**config.mk**
```make
export PLATFORM = asap7
export DESIGN_NAME = route4
export DESIGN_NICKNAME = d
export VERILOG_FILES = /design/src/rtl/route4.sv
export SDC_FILE = /design/constraint.sdc
export NUM_CORES = 1
export LEC_CHECK = 0
export ABC_CLOCK_PERIOD_IN_PS = 630
export BUFFER_PORTS_ARGS = -buffer_cell BUFx2_ASAP7_75t_R
export CORE_MARGIN = 0.5
export CORE_UTILIZATION = 45
export CORNER = BC
export CTS_CLUSTER_SIZE = 25
export DETAILED_ROUTE_END_ITERATION = 10
export PLACE_DENSITY = 0.74
export SETUP_SLACK_MARGIN = 20.0
export SKIP_CTS_REPAIR_TIMING = 1
export SYNTH_ARGS = -nofsm -noshare
export SYNTH_HDL_FRONTEND = slang
export SYNTH_SLANG_ARGS = --single-unit
```
**constraint.sdc**
```tcl
# times in ps, capacitances in fF
create_clock -name clk -period 630 [get_ports clk]
set_input_delay 31.5 -clock clk [delete_from_list [all_inputs] [get_ports clk]]
set_output_delay 31.5 -clock clk [all_outputs]
set_load 1 [all_outputs]
```
**src/rtl/route4.sv**
```systemverilog
// route4: one-input, four-output word router.
// Each output port owns an independent 2-entry FIFO. The input word is steered
// to the FIFO named by in_select and is visible on that port one edge later.
// Per-port delivery counters count pops and wrap at 16 bits.
module route4 #(
    parameter int WIDTH = 32
) (
    input  logic             clk,
    input  logic             reset,

    input  logic             in_valid,
    output logic             in_ready,
    input  logic [WIDTH-1:0] in_data,
    input  logic [1:0]       in_select,

    output logic [3:0]       out_valid,
    input  logic [3:0]       out_ready,
    output logic [WIDTH-1:0] out_data0,
    output logic [WIDTH-1:0] out_data1,
    output logic [WIDTH-1:0] out_data2,
    output logic [WIDTH-1:0] out_data3,

    output logic [7:0]       out_count,
    output logic [15:0]      deliv_cnt0,
    output logic [15:0]      deliv_cnt1,
    output logic [15:0]      deliv_cnt2,
    output logic [15:0]      deliv_cnt3
);

    // Occupancy of the FIFO currently addressed by in_select.
    logic [1:0] sel_occ;

    // Single accept strobe; each port qualifies it with its own index.
    logic       accept;

    // Select the occupancy of the addressed port.
    always_comb begin
        sel_occ = 2'd0;
        unique case (in_select)
            2'd0:    sel_occ = g_port[0].occ_q;
            2'd1:    sel_occ = g_port[1].occ_q;
            2'd2:    sel_occ = g_port[2].occ_q;
            default: sel_occ = g_port[3].occ_q;
        endcase
    end

    // Ready depends only on the addressed FIFO's registered occupancy, never
    // on out_ready, so a full port cannot pass a word through in one cycle.
    always_comb begin
        in_ready = 1'b0;
        accept   = 1'b0;
        if (!reset) begin
            in_ready = (sel_occ < 2'd2);
        end
        accept = in_valid && in_ready;
    end

    for (genvar p = 0; p < 4; p++) begin : g_port
        // Head is the word presented on the port; tail is the second entry.
        // An entry that is not valid is always held at zero.
        logic [WIDTH-1:0] head_q;
        logic [WIDTH-1:0] tail_q;
        logic [1:0]       occ_q;
        logic [15:0]      cnt_q;
        logic             push;
        logic             pop;
        logic             valid;
        logic [WIDTH-1:0] head_out;

        // Per-port push/pop qualification and head presentation.
        always_comb begin
            valid    = (occ_q != 2'd0);
            push     = accept && (in_select == 2'(p));
            pop      = valid && out_ready[p];
            head_out = '0;
            if (valid) begin
                head_out = head_q;
            end
        end

        // FIFO storage, occupancy and delivery counter; reset overrides any
        // push or pop presented at the same edge.
        always_ff @(posedge clk) begin
            if (reset) begin
                head_q <= '0;
                tail_q <= '0;
                occ_q  <= 2'd0;
                cnt_q  <= '0;
            end else begin
                unique case ({push, pop})
                    2'b10: begin
                        if (occ_q == 2'd0) begin
                            head_q <= in_data;
                        end else begin
                            tail_q <= in_data;
                        end
                        occ_q <= occ_q + 2'd1;
                    end
                    2'b01: begin
                        head_q <= tail_q;
                        tail_q <= '0;
                        occ_q  <= occ_q - 2'd1;
                        cnt_q  <= cnt_q + 16'd1;
                    end
                    2'b11: begin
                        // Occupancy unchanged: with one word the new word
                        // becomes head; with two the queue shifts by one.
                        if (occ_q == 2'd1) begin
                            head_q <= in_data;
                        end else begin
                            head_q <= tail_q;
                            tail_q <= in_data;
                        end
                        cnt_q <= cnt_q + 16'd1;
                    end
                    default: begin
                    end
                endcase
            end
        end
    end

    // Map per-port state onto the flat output ports.
    always_comb begin
        out_valid  = {g_port[3].valid, g_port[2].valid,
                      g_port[1].valid, g_port[0].valid};
        out_count  = {g_port[3].occ_q, g_port[2].occ_q,
                      g_port[1].occ_q, g_port[0].occ_q};
        out_data0  = g_port[0].head_out;
        out_data1  = g_port[1].head_out;
        out_data2  = g_port[2].head_out;
        out_data3  = g_port[3].head_out;
        deliv_cnt0 = g_port[0].cnt_q;
        deliv_cnt1 = g_port[1].cnt_q;
        deliv_cnt2 = g_port[2].cnt_q;
        deliv_cnt3 = g_port[3].cnt_q;
    end

endmodule

```
==> qor.yml, run 1 <==
worst_hold_path:
  worst_hold_path.num_cells: 4
  timing.hold.worst.start: "in_data[26]"
  timing.hold.worst_endpoint: "g_port[3].tail_q[26]$_SDFFE_PP0P_"
  min-delay-path-class: "in -> reg"
setup_path:
  critPathLaunchType: "flip-flop"
  kind_of_end_point_of_the_critical_path: "flip-flop"
  worst-endpoint-required_ps: 680
  crit_fanout: 38
  regToRegSetupSlack_ps: 237
  path_cells: "AND2x4 -> INVx3 -> AND2x2 -> AO221x1 -> BUFx3 -> OAI22x1"
  crit_path_buffers_inverters: 2
  cpLargestDelayFamily: "compound AO/OA/AOI/OAI gates"
  crit-reg2reg-launch: "g_port[3].occ_q[0]$_SDFFE_PP0P_"
  crit-reg2reg-capture: "g_port[3].tail_q[12]$_SDFFE_PP0P_"
  r2r_cells: 6
  critical_path.slowest_cell: "DFFHQNx1"
  timing.setup.critical_path_class: "reg -> reg"
  critical-path-max-stage-delay_ps: 97
  cp_data_arrival_time_ps: 444
  worstSetupPathDepth: 6
layout:
  finish.utilization_pct: 49.7
  num_antenna_cells: 0
  drive_above_1_share_pct: 31.8
  num-nets-final: 1929
  filler_cell_count: 2500
  areaGrowthSynthToFinish_pct: 9.15
pwr:
  internal-power_mw: 1.17
  power_per_cell_area_nw_per_um2: 6040
  ir_drop_mv: 2.57
  leakagePower_nw: 151
  sw_frac_of_total_pct: 25.0
  clk_network_pwr_share_pct: 37.3
  switchingPower_uw: 389
  seq_power_share_pct: 53.1
  power.combinational.fraction_pct: 9.5
clock_tree:
  cts_buffers: 18
  tritoncts_num_sinks: 328
  cts_root_buffer: "BUFx8"
  htree_levels: 1
  clockBufferDepth: 3
  insertion_delay_ps: 68
  worst_setup_hold_path_clk_slew_ps: 17
  tritoncts: "done"
floorplanning:
  dieHeight_um: 23.9
  initial_utilization_pct: 45.5
  boundaryPins: 246
  rows: 84
  floorplan.die_area_um2: 570
  coreArea_um2: 518
  floorplan.die.width_um: 23.9
sta:
  clock.fmax_mhz: 2540
  final.min_clock_period_ps: 393
  final.period_utilization_pct: 62.4
  grt_setup_unrepaired: "no"
  finalMaxSlewViolations: 0
  timing_worst_slew_pin_value_ps: 223
  final-hold-violation-count: 0
  finalClockSkew_ps: 7.41
  slew-limit-headroom_pct: 30.3
  setup_viol: 0
  setup_tns_ps: 0
routing:
  vias: 17500
  vias_per_cell: 8.48
  wl_per_cell_um: 2.78
  routed_wl_mm: 5.74
  m3_length_mm: 2.63
  post-route-drc-count: 0
  antenna_violating_nets_post_route: 0
  drt_pre_antenna_iters: 6
  detailedRoute.firstIterationViolations: 590
  top_signal_layer_used: "M5"
  m2_length_mm: 2.19
  m4WireLength_um: 701
synthesis:
  synth_area_per_cell_um2: 0.138
  fraction_of_the_mapped_netlist_area_in_simple_logic_gates_pct: 22.1
  synth.net_count: 1745
  synth.ff_latch_count: 328
  synth_area_um2: 236
  post_synth_xor_area_fraction_pct: 1.78
  syn_inst: 1704
  synth-main-ff-cell: "DFFHQNx1"
  largest_family_of_logic_cells_by_synthesized_area: "compound AO/OA/AOI/OAI gates"
  synth.yosys.warnings: 1
  complex_gate_fraction_of_the_synthesized_area_pct: 26.8
  proportion_of_register_bits_with_asynchronous_set_or_reset_after_synthesis_pct: 0
  post_synth_num_cell_types: 36
  proportion_of_synthesized_chip_area_in_sequential_cells_pct: 40.6
  post_synth_fa_ha_maj_area_fraction_pct: 0
global_route:
  grt_usage_pct: 11.5
  gr-total-overflow: 0
  global_route_wire_length_before_repair_mm: 8.32
  maximum_number_of_pins_on_one_net_before_global_route_repair: 81
  first_global_vias: 15000
outcome:
  status: "complete, no violations"
placement:
  hpwl_mm: 4.11
  place_congestion: 0.585
  placement.io_buffers: 245
job:
  max_cap_viol_count: 0
[cells in the mapped netlist, types with 5 or more instances]
cell type,number,share of area [%]
AOI211x1,32,2.4
OA211x2,110,5.4
OA21x2,24,1.0
INVx1,122,2.3
OAI22x1,96,5.9
AND2x4,5,0.31
BUFx6f,11,0.68
AND2x2,41,1.5
BUFx4f,8,0.40
OR4x1,25,1.1
BUFx12f,9,1.0
NAND2x1,61,2.3
BUFx3,16,0.59
INVx2,5,0.12
XNOR2x2,25,1.7
OR3x1,80,3.0
AND3x1,46,1.7
OR5x1,12,0.59
AO221x1,97,6.0
NOR2x1,252,9.4
NOR2x2,22,1.4
AO21x1,72,2.7
DFFHQNx1,328,41
OR2x2,7,0.26
BUFx2,118,3.6
AO32x1,37,1.8
AOI21x1,10,0.49
OAI21x1,17,0.84
AND5x1,6,0.30
[tightest hold or removal path, delay by kind of cell]
family | cells | cell delay [ps]
AND/OR/NAND/NOR | 1 | 17
buffers and inverters | 2 | 27
AO/OA/AOI/OAI | 1 | 8
[placed cells by master, fill, tap and decap left out, types with 2 or more instances in the layout]
cell type,count
DFFHQNx1,328
BUFx2,314
NOR2x1,252
INVx1,122
OA211x2,110
AO221x1,97
OAI22x1,96
OR3x1,80
AO21x1,72
NAND2x1,61
AND3x1,46
AND2x2,41
AO32x1,37
AOI211x1,32
OR4x1,25
XNOR2x2,25
OA21x2,24
NOR2x2,22
OAI21x1,17
BUFx16f,16
BUFx3,14
OR5x1,12
AOI21x1,10
OR2x2,7
AND2x4,5
INVx3,5
AND5x1,5
INVx2,4
BUFx4f,4
AND5x2,3
BUFx8,3
AND4x1,2
BUFx12,2
[cell families (layout without fill, tap and decap cells)]
kind of cell	Yosys count	in the layout
xor gates and xnor gates	26	26
DFF	328	328
buffers and inverters	291	486
and+or+nand+nor	562	562
AOI/OAI and AO/OA	497	497
[metrics by stage]
stage | power, mW | cell area (um2) | setup slack, ps | hold slack (ps) | cells
finish | 1.55 | 257 | 237 | 4.00 | 2067
CTS | 1.55 | 252 | 245 | -21.9 | 2000
global route | 1.58 | 257 | 231 | 1.34 | 2067
global placement | 0.989 | 245 | 233 | 34.4 | 1969
detailed placement | 0.990 | 245 | 226 | 34.8 | 1969
floorplan | 0.971 | 236 | 422 | 33.4 | 1704
[power by group through the flow]
stage | registers [mW] | logic, mW | clock network [mW]
2_1_floorplan | 0.849 | 0.122 | 0
3_3_place_gp | 0.853 | 0.136 | 0
3_5_place_dp | 0.853 | 0.137 | 0
4_1_cts | 0.827 | 0.137 | 0.584
5_1_grt | 0.826 | 0.154 | 0.604
6_report | 0.826 | 0.148 | 0.580
[area by class of cell]
type | instances | area, um2 | share of cell area (%)
repair buffers | 326 | 24.0 | 9.35
clock inverters | 3 | 0.525 | 0.204
clock buffers | 28 | 6.81 | 2.65
well taps | 168 | 4.90 | 1.90
flip-flops and latches | 328 | 95.6 | 37.2
multi-input cells | 1085 | 120 | 46.5
inverters | 129 | 5.79 | 2.25
[how the worst max path moves through the flow]
stage                                         start                                end  slack (ps)
finish              g_port[3].occ_q[0]$_SDFFE_PP0P_  g_port[3].tail_q[12]$_SDFFE_PP0P_         237
global route        g_port[3].occ_q[0]$_SDFFE_PP0P_  g_port[3].tail_q[12]$_SDFFE_PP0P_         231
CTS                 g_port[3].occ_q[0]$_SDFFE_PP0P_  g_port[3].tail_q[17]$_SDFFE_PP0P_         245
detailed placement                            reset  g_port[2].tail_q[17]$_SDFFE_PP0P_         226
global placement                              reset  g_port[2].tail_q[20]$_SDFFE_PP0P_         233
floorplan           g_port[2].occ_q[1]$_SDFFE_PP0P_         deliv_cnt2[7]$_SDFFE_PP0P_         422
[sequential cells by signal, summed over array words and instances (netlist names)]
| name | count |
|---|---|
| g_port.head_q | 128 |
| g_port.tail_q | 128 |
| deliv_cnt1 | 16 |
| deliv_cnt2 | 16 |
| g_port.occ_q | 8 |
| deliv_cnt0 | 16 |
| deliv_cnt3 | 16 |
[routing by layer]
metal  vias up  GRT usage, %
M5           0          2.57
M2        9375          29.3
M1        6441             -
M7           -             0
M3        1452          21.6
M6           0             0
M4         253          2.63
Note: power is estimated with default switching activity, not from simulation.
==> inputs of run 2 (changes only) <==
- ABC_CLOCK_PERIOD_IN_PS: 630 -> 340
- PLACE_DENSITY: 0.74 -> 0.77
- clock period: 630 -> 340 ps (I/O delays scaled with it)
==> qor.yml, run 2 (synthesis gave the netlist of run 1 again) <==
clock_tree:
  insertion_delay_ps: 66  # was 68 ps
  cts_root_buffer: "BUFx8"  # unchanged
  htree_levels: 1  # unchanged
  tritoncts: "done"  # unchanged
  tritoncts_num_sinks: 328  # unchanged
  worst_setup_hold_path_clk_slew_ps: 16  # was 17 ps
  cts_buffers: 18  # unchanged
  clockBufferDepth: 3  # unchanged
placement:
  place_congestion: 0.572  # was 0.585
  placement.io_buffers: 245  # unchanged
  hpwl_mm: 4.14  # was 4.11 mm
  place.detailed.instances: 1985  # was 1969
setup_path:
  cp_data_arrival_time_ps: 352  # was 444 ps
  cpLargestDelayFamily: "simple AND/OR/NAND/NOR gates"  # was compound AO/OA/AOI/OAI gates
  kind_of_end_point_of_the_critical_path: "flip-flop"  # unchanged
  crit_fanout: 31  # was 38
  timing.setup.critical_path_class: "reg -> reg"  # unchanged
  path_cells: "INVx2 -> OR5x1 -> NOR2x1 -> OA211x2 -> NOR2x2"  # was AND2x4 -> INVx3 -> AND2x2 -> AO221x1 -> BUFx3 -> OAI22x1
  worst-endpoint-required_ps: 403  # was 680 ps
  critPathLaunchType: "flip-flop"  # unchanged
  regToRegSetupSlack_ps: 50  # was 237 ps
  critical-path-max-stage-delay_ps: 87  # was 97 ps
  crit_path_buffers_inverters: 1  # was 2
  critical_path.slowest_cell: "NOR2x1"  # was DFFHQNx1
floorplanning:
  floorplan.die.width_um: 23.9  # unchanged
  floorplan.die_area_um2: 570  # unchanged
  coreArea_um2: 518  # unchanged
  boundaryPins: 246  # unchanged
  rows: 84  # unchanged
  dieHeight_um: 23.9  # unchanged
  initial_utilization_pct: 45.5  # unchanged
sta:
  final.period_utilization_pct: 85.2  # was 62.4%
  setup_tns_ps: 0  # unchanged
  clock.fmax_mhz: 3450  # was 2540 MHz
  final-hold-violation-count: 0  # unchanged
  finalClockSkew_ps: 6.35  # was 7.41 ps
  finalMaxSlewViolations: 0  # unchanged
  final.min_clock_period_ps: 290  # was 393 ps
  timing_worst_slew_pin_value_ps: 195  # was 223 ps
  setup_viol: 0  # unchanged
  slew-limit-headroom_pct: 39.0  # was 30.3%
  grt_setup_unrepaired: "no"  # unchanged
layout:
  areaGrowthSynthToFinish_pct: 11.4  # was 9.15%
  drive_above_1_share_pct: 34.1  # was 31.8%
  final_cell_mix: "BUFx2, DFFHQNx1, NOR2x1"  # was DFFHQNx1, BUFx2, NOR2x1
  num-nets-final: 1996  # was 1929
  layoutNonFillerInstCount: 2134  # was 2067
  reg_top3: "g_port.head_q x128, g_port.tail_q x128"  # unchanged
  num_antenna_cells: 0  # unchanged
  filler_cell_count: 2476  # was 2500
  layout.cells.most_common: "BUFx2"  # was DFFHQNx1
pwr:
  power_per_cell_area_nw_per_um2: 11100  # was 6040 nW/um2
  report.power.total_mw: 2.93  # was 1.55 mW
  ir_drop_mv: 4.04  # was 2.57 mV
  leakagePower_nw: 157  # was 151 nW
worst_hold_path:
  min-delay-path-class: "in -> reg"  # unchanged
global_route:
  grt_usage_pct: 11.5  # about the same
  maximum_number_of_pins_on_one_net_before_global_route_repair: 84  # was 81
  gr-total-overflow: 0  # unchanged
  first_global_vias: 15200  # was 15000
  global_route_wire_length_before_repair_mm: 8.44  # was 8.32 mm
routing:
  vias_per_cell: 8.43  # was 8.48
  routed_wl_mm: 5.82  # was 5.74 mm
  post-route-drc-count: 0  # unchanged
  wl_per_cell_um: 2.73  # was 2.78 um
  vias: 18000  # was 17500
  drt_pre_antenna_iters: 4  # was 6
  detailedRoute.firstIterationViolations: 492  # was 590
  antenna_violating_nets_post_route: 0  # unchanged
outcome:
  status: "complete, no violations"  # unchanged
job:
  max_cap_viol_count: 0  # unchanged
[run 2: changes by cell type in the layout (fill, tap and decap cells not counted), sizes merged]
cell     before  now
CKINVDC       1    0
INV         131  134
BUF         354  419
[run 2: worst reg2reg max path, delay by kind of cell, from the launching register on]
kind / cells / stage delay [ps]
buffers and inverters: 1 / 13
and+or+nand+nor: 3 / 164
DFF: 1 / 59
AOI/OAI and AO/OA: 1 / 49
[run 2: path summary, 6_finish.rpt]
kind | cells after the start | start | endpoint
max | 5 | g_port[1].occ_q[1]$_SDFFE_PP0P_ | g_port[1].head_q[19]$_SDFFE_PP0P_
max reg2reg | 5 | g_port[1].occ_q[1]$_SDFFE_PP0P_ | g_port[1].head_q[19]$_SDFFE_PP0P_
min reg2reg | 1 | g_port[3].tail_q[30]$_SDFFE_PP0P_ | g_port[3].tail_q[30]$_SDFFE_PP0P_
min | 4 | in_data[6] | g_port[0].tail_q[6]$_SDFFE_PP0P_
[run 2: where the power goes]
group / leakage (nW) / internal [mW] / switching [mW] / total, mW
clock: 7.27 / 0.591 / 0.524 / 1.12
sequential: 54.0 / 1.50 / 0.0276 / 1.53
combinational: 95.8 / 0.105 / 0.178 / 0.282
total: 157 / 2.20 / 0.729 / 2.93
[run 2: final cells by class]
| class | instances | area, um2 | area share, % |
|---|---|---|---|
| tap | 168 | 4.90 | 1.87 |
| clock inverter | 5 | 0.394 | 0.150 |
| inverter | 129 | 5.79 | 2.20 |
| clock buffer | 26 | 7.06 | 2.69 |
| sequential | 328 | 95.6 | 36.4 |
| timing repair buffer | 393 | 29.3 | 11.2 |
| multi-input combinational | 1085 | 120 | 45.5 |
[run 2: metal layers]
layer  vias to the layer above  global-route usage [%]  routed length [um]
M1                        6576                       -                   -
M2                        9725                    30.0                2250
M3                        1461                    21.6                2660
M4                         226                    2.47                 731
M5                           0                    2.31                 184
M6                           0                       0                   0
M7                           -                       0                   0
[run 2: through the flow]
stage | utilization, % | cell area (um2) | setup WS, ps | hold WS [ps]
floorplan | - | 236 | 132 | 19.6
global placement | 47.6 | 247 | 38.9 | 34.4
detailed placement | 47.6 | 247 | 31.7 | 34.8
CTS | 49.0 | 254 | 56.2 | -36.8
global route | 50.7 | 263 | 39.9 | -0.199
finish | 50.7 | 263 | 50.3 | 1.28
==> inputs of run 3 (changes only) <==
- RECOVER_POWER: not set -> 25
- TNS_END_PERCENT: not set -> 100
==> qor.yml, run 3 (synthesis gave the netlist of run 1 again) <==
outcome:
  status: "complete, no violations"  # unchanged
sta:
  final.min_clock_period_ps: 310  # was 290 ps
  setup_viol: 0  # unchanged
  finalClockSkew_ps: 6.48  # was 6.35 ps
  timing_worst_slew_pin_value_ps: 252  # was 195 ps
  finalMaxSlewViolations: 0  # unchanged
  grt_setup_unrepaired: "no"  # unchanged
  setup_tns_ps: 0  # unchanged
  final.period_utilization_pct: 91.1  # was 85.2%
  clock.fmax_mhz: 3230  # was 3450 MHz
  slew-limit-headroom_pct: 21.4  # was 39.0%
  final-hold-violation-count: 0  # unchanged
placement:
  place.detailed.instances: 1985  # unchanged
  place_congestion: 0.572  # unchanged
  dpl-instance-area_um2: 247  # unchanged
  placement.io_buffers: 245  # unchanged
  hpwl_mm: 4.14  # unchanged
global_route:
  global_route_wire_length_before_repair_mm: 8.44  # unchanged
  grt_usage_pct: 11.5  # unchanged
  maximum_number_of_pins_on_one_net_before_global_route_repair: 84  # unchanged
  first_global_vias: 15200  # unchanged
  gr-total-overflow: 0  # unchanged
floorplanning:
  floorplan.die.width_um: 23.9  # unchanged
  boundaryPins: 246  # unchanged
  coreArea_um2: 518  # unchanged
  rows: 84  # unchanged
  floorplan.die_area_um2: 570  # unchanged
  initial_utilization_pct: 45.5  # unchanged
  dieHeight_um: 23.9  # unchanged
setup_path:
  kind_of_end_point_of_the_critical_path: "flip-flop"  # unchanged
  regToRegSetupSlack_ps: 48  # was 50 ps
  timing.setup.critical_path_class: "in -> reg"  # was reg -> reg
  cp_data_arrival_time_ps: 370  # was 352 ps
  critPathLaunchType: "input pin"  # was flip-flop
  crit_fanout: 83  # was 31
  worst-endpoint-required_ps: 400  # was 403 ps
layout:
  layoutNonFillerInstCount: 2134  # unchanged
  reg_top3: "g_port.head_q x128, g_port.tail_q x128"  # unchanged
  areaGrowthSynthToFinish_pct: 11.3  # was 11.4%
  num-nets-final: 1996  # unchanged
  num_antenna_cells: 0  # unchanged
  drive_above_1_share_pct: 34.0  # was 34.1%
  final_cell_mix: "BUFx2, DFFHQNx1, NOR2x1"  # unchanged
  design_area_final_um2: 262  # was 263 um2
  layout.cells.most_common: "BUFx2"  # unchanged
clock_tree:
  tritoncts: "done"  # unchanged
  clockBufferDepth: 3  # unchanged
  cts_root_buffer: "BUFx8"  # unchanged
  htree_levels: 1  # unchanged
  insertion_delay_ps: 66  # about the same
  cts_buffers: 18  # unchanged
  worst_setup_hold_path_clk_slew_ps: 15  # was 16 ps
  tritoncts_num_sinks: 328  # unchanged
routing:
  post-route-drc-count: 0  # unchanged
  vias: 17900  # was 18000
  vias_per_cell: 8.38  # was 8.43
  wl_per_cell_um: 2.72  # was 2.73 um
  detailedRoute.firstIterationViolations: 515  # was 492
  antenna_violating_nets_post_route: 0  # unchanged
  routed_wl_mm: 5.81  # was 5.82 mm
  drt_pre_antenna_iters: 4  # unchanged
pwr:
  ir_drop_mv: 4.04  # about the same
  leakagePower_nw: 156  # was 157 nW
  power_per_cell_area_nw_per_um2: 11200  # was 11100 nW/um2
job:
  max_cap_viol_count: 0  # unchanged
worst_hold_path:
  min-delay-path-class: "in -> reg"  # unchanged
-- run 3: cell count changes in the layout (fill, tap and decap cells not counted), moves of 2 or more --
cell | previous run | this run
AND2x4 | 5 | 3
BUFx3 | 27 | 20
BUFx2 | 364 | 372
AND2x2 | 41 | 43
-- run 3: report_power, final --
group          switching, mW  internal, mW  total (mW)
Combinational          0.177         0.105       0.282
Sequential            0.0275          1.50        1.53
Clock                  0.525         0.591        1.12
-- run 3: layout make-up --
| type | instances | area (um2) |
|---|---|---|
| timing repair buffer | 393 | 29.2 |
| clock inverter | 5 | 0.394 |
| clock buffer | 26 | 7.06 |
| multi-input combinational | 1085 | 119 |
| tap | 168 | 4.90 |
| inverter | 129 | 5.77 |
| fill | 2485 | 256 |
| sequential | 328 | 95.6 |
-- run 3: worst paths after layout --
| check | from | endpoint | cells past startpoint |
|---|---|---|---|
| max | reset | g_port[1].tail_q[15]$_SDFFE_PP0P_ | 6 |
| min | in_data[6] | g_port[0].tail_q[6]$_SDFFE_PP0P_ | 4 |
| max reg2reg | g_port[1].occ_q[1]$_SDFFE_PP0P_ | g_port[1].head_q[19]$_SDFFE_PP0P_ | 5 |
| min reg2reg | g_port[3].tail_q[30]$_SDFFE_PP0P_ | g_port[3].tail_q[30]$_SDFFE_PP0P_ | 1 |
-- run 3: critical path, cell delays in order --
cell     delay [ps]
BUFx2            10
BUFx2            43
INVx3            53
BUFx2           103
NAND2x1          65
OAI22x1          18
-- run 3: routing by layer --
metal	routed length (um)	global-route usage (%)	up-vias
M7	0	0	-
M6	0	0	0
M5	184	2.31	0
M4	714	2.47	226
M3	2660	21.6	1456
M2	2250	30.0	9633
M1	-	-	6577
-- run 3: through the flow --
step / hold slack [ps] / power (mW) / setup slack, ps / util (%)
after floorplan: 19.6 / 1.80 / 132 / -
after global placement: 34.4 / 1.83 / 38.9 / 47.6
after detailed placement: 34.8 / 1.83 / 31.7 / 47.6
after CTS: -36.8 / 2.90 / 56.2 / 49.0
after global routing: -0.199 / 2.98 / 28.8 / 50.6
final: 0.730 / 2.93 / 30.1 / 50.6
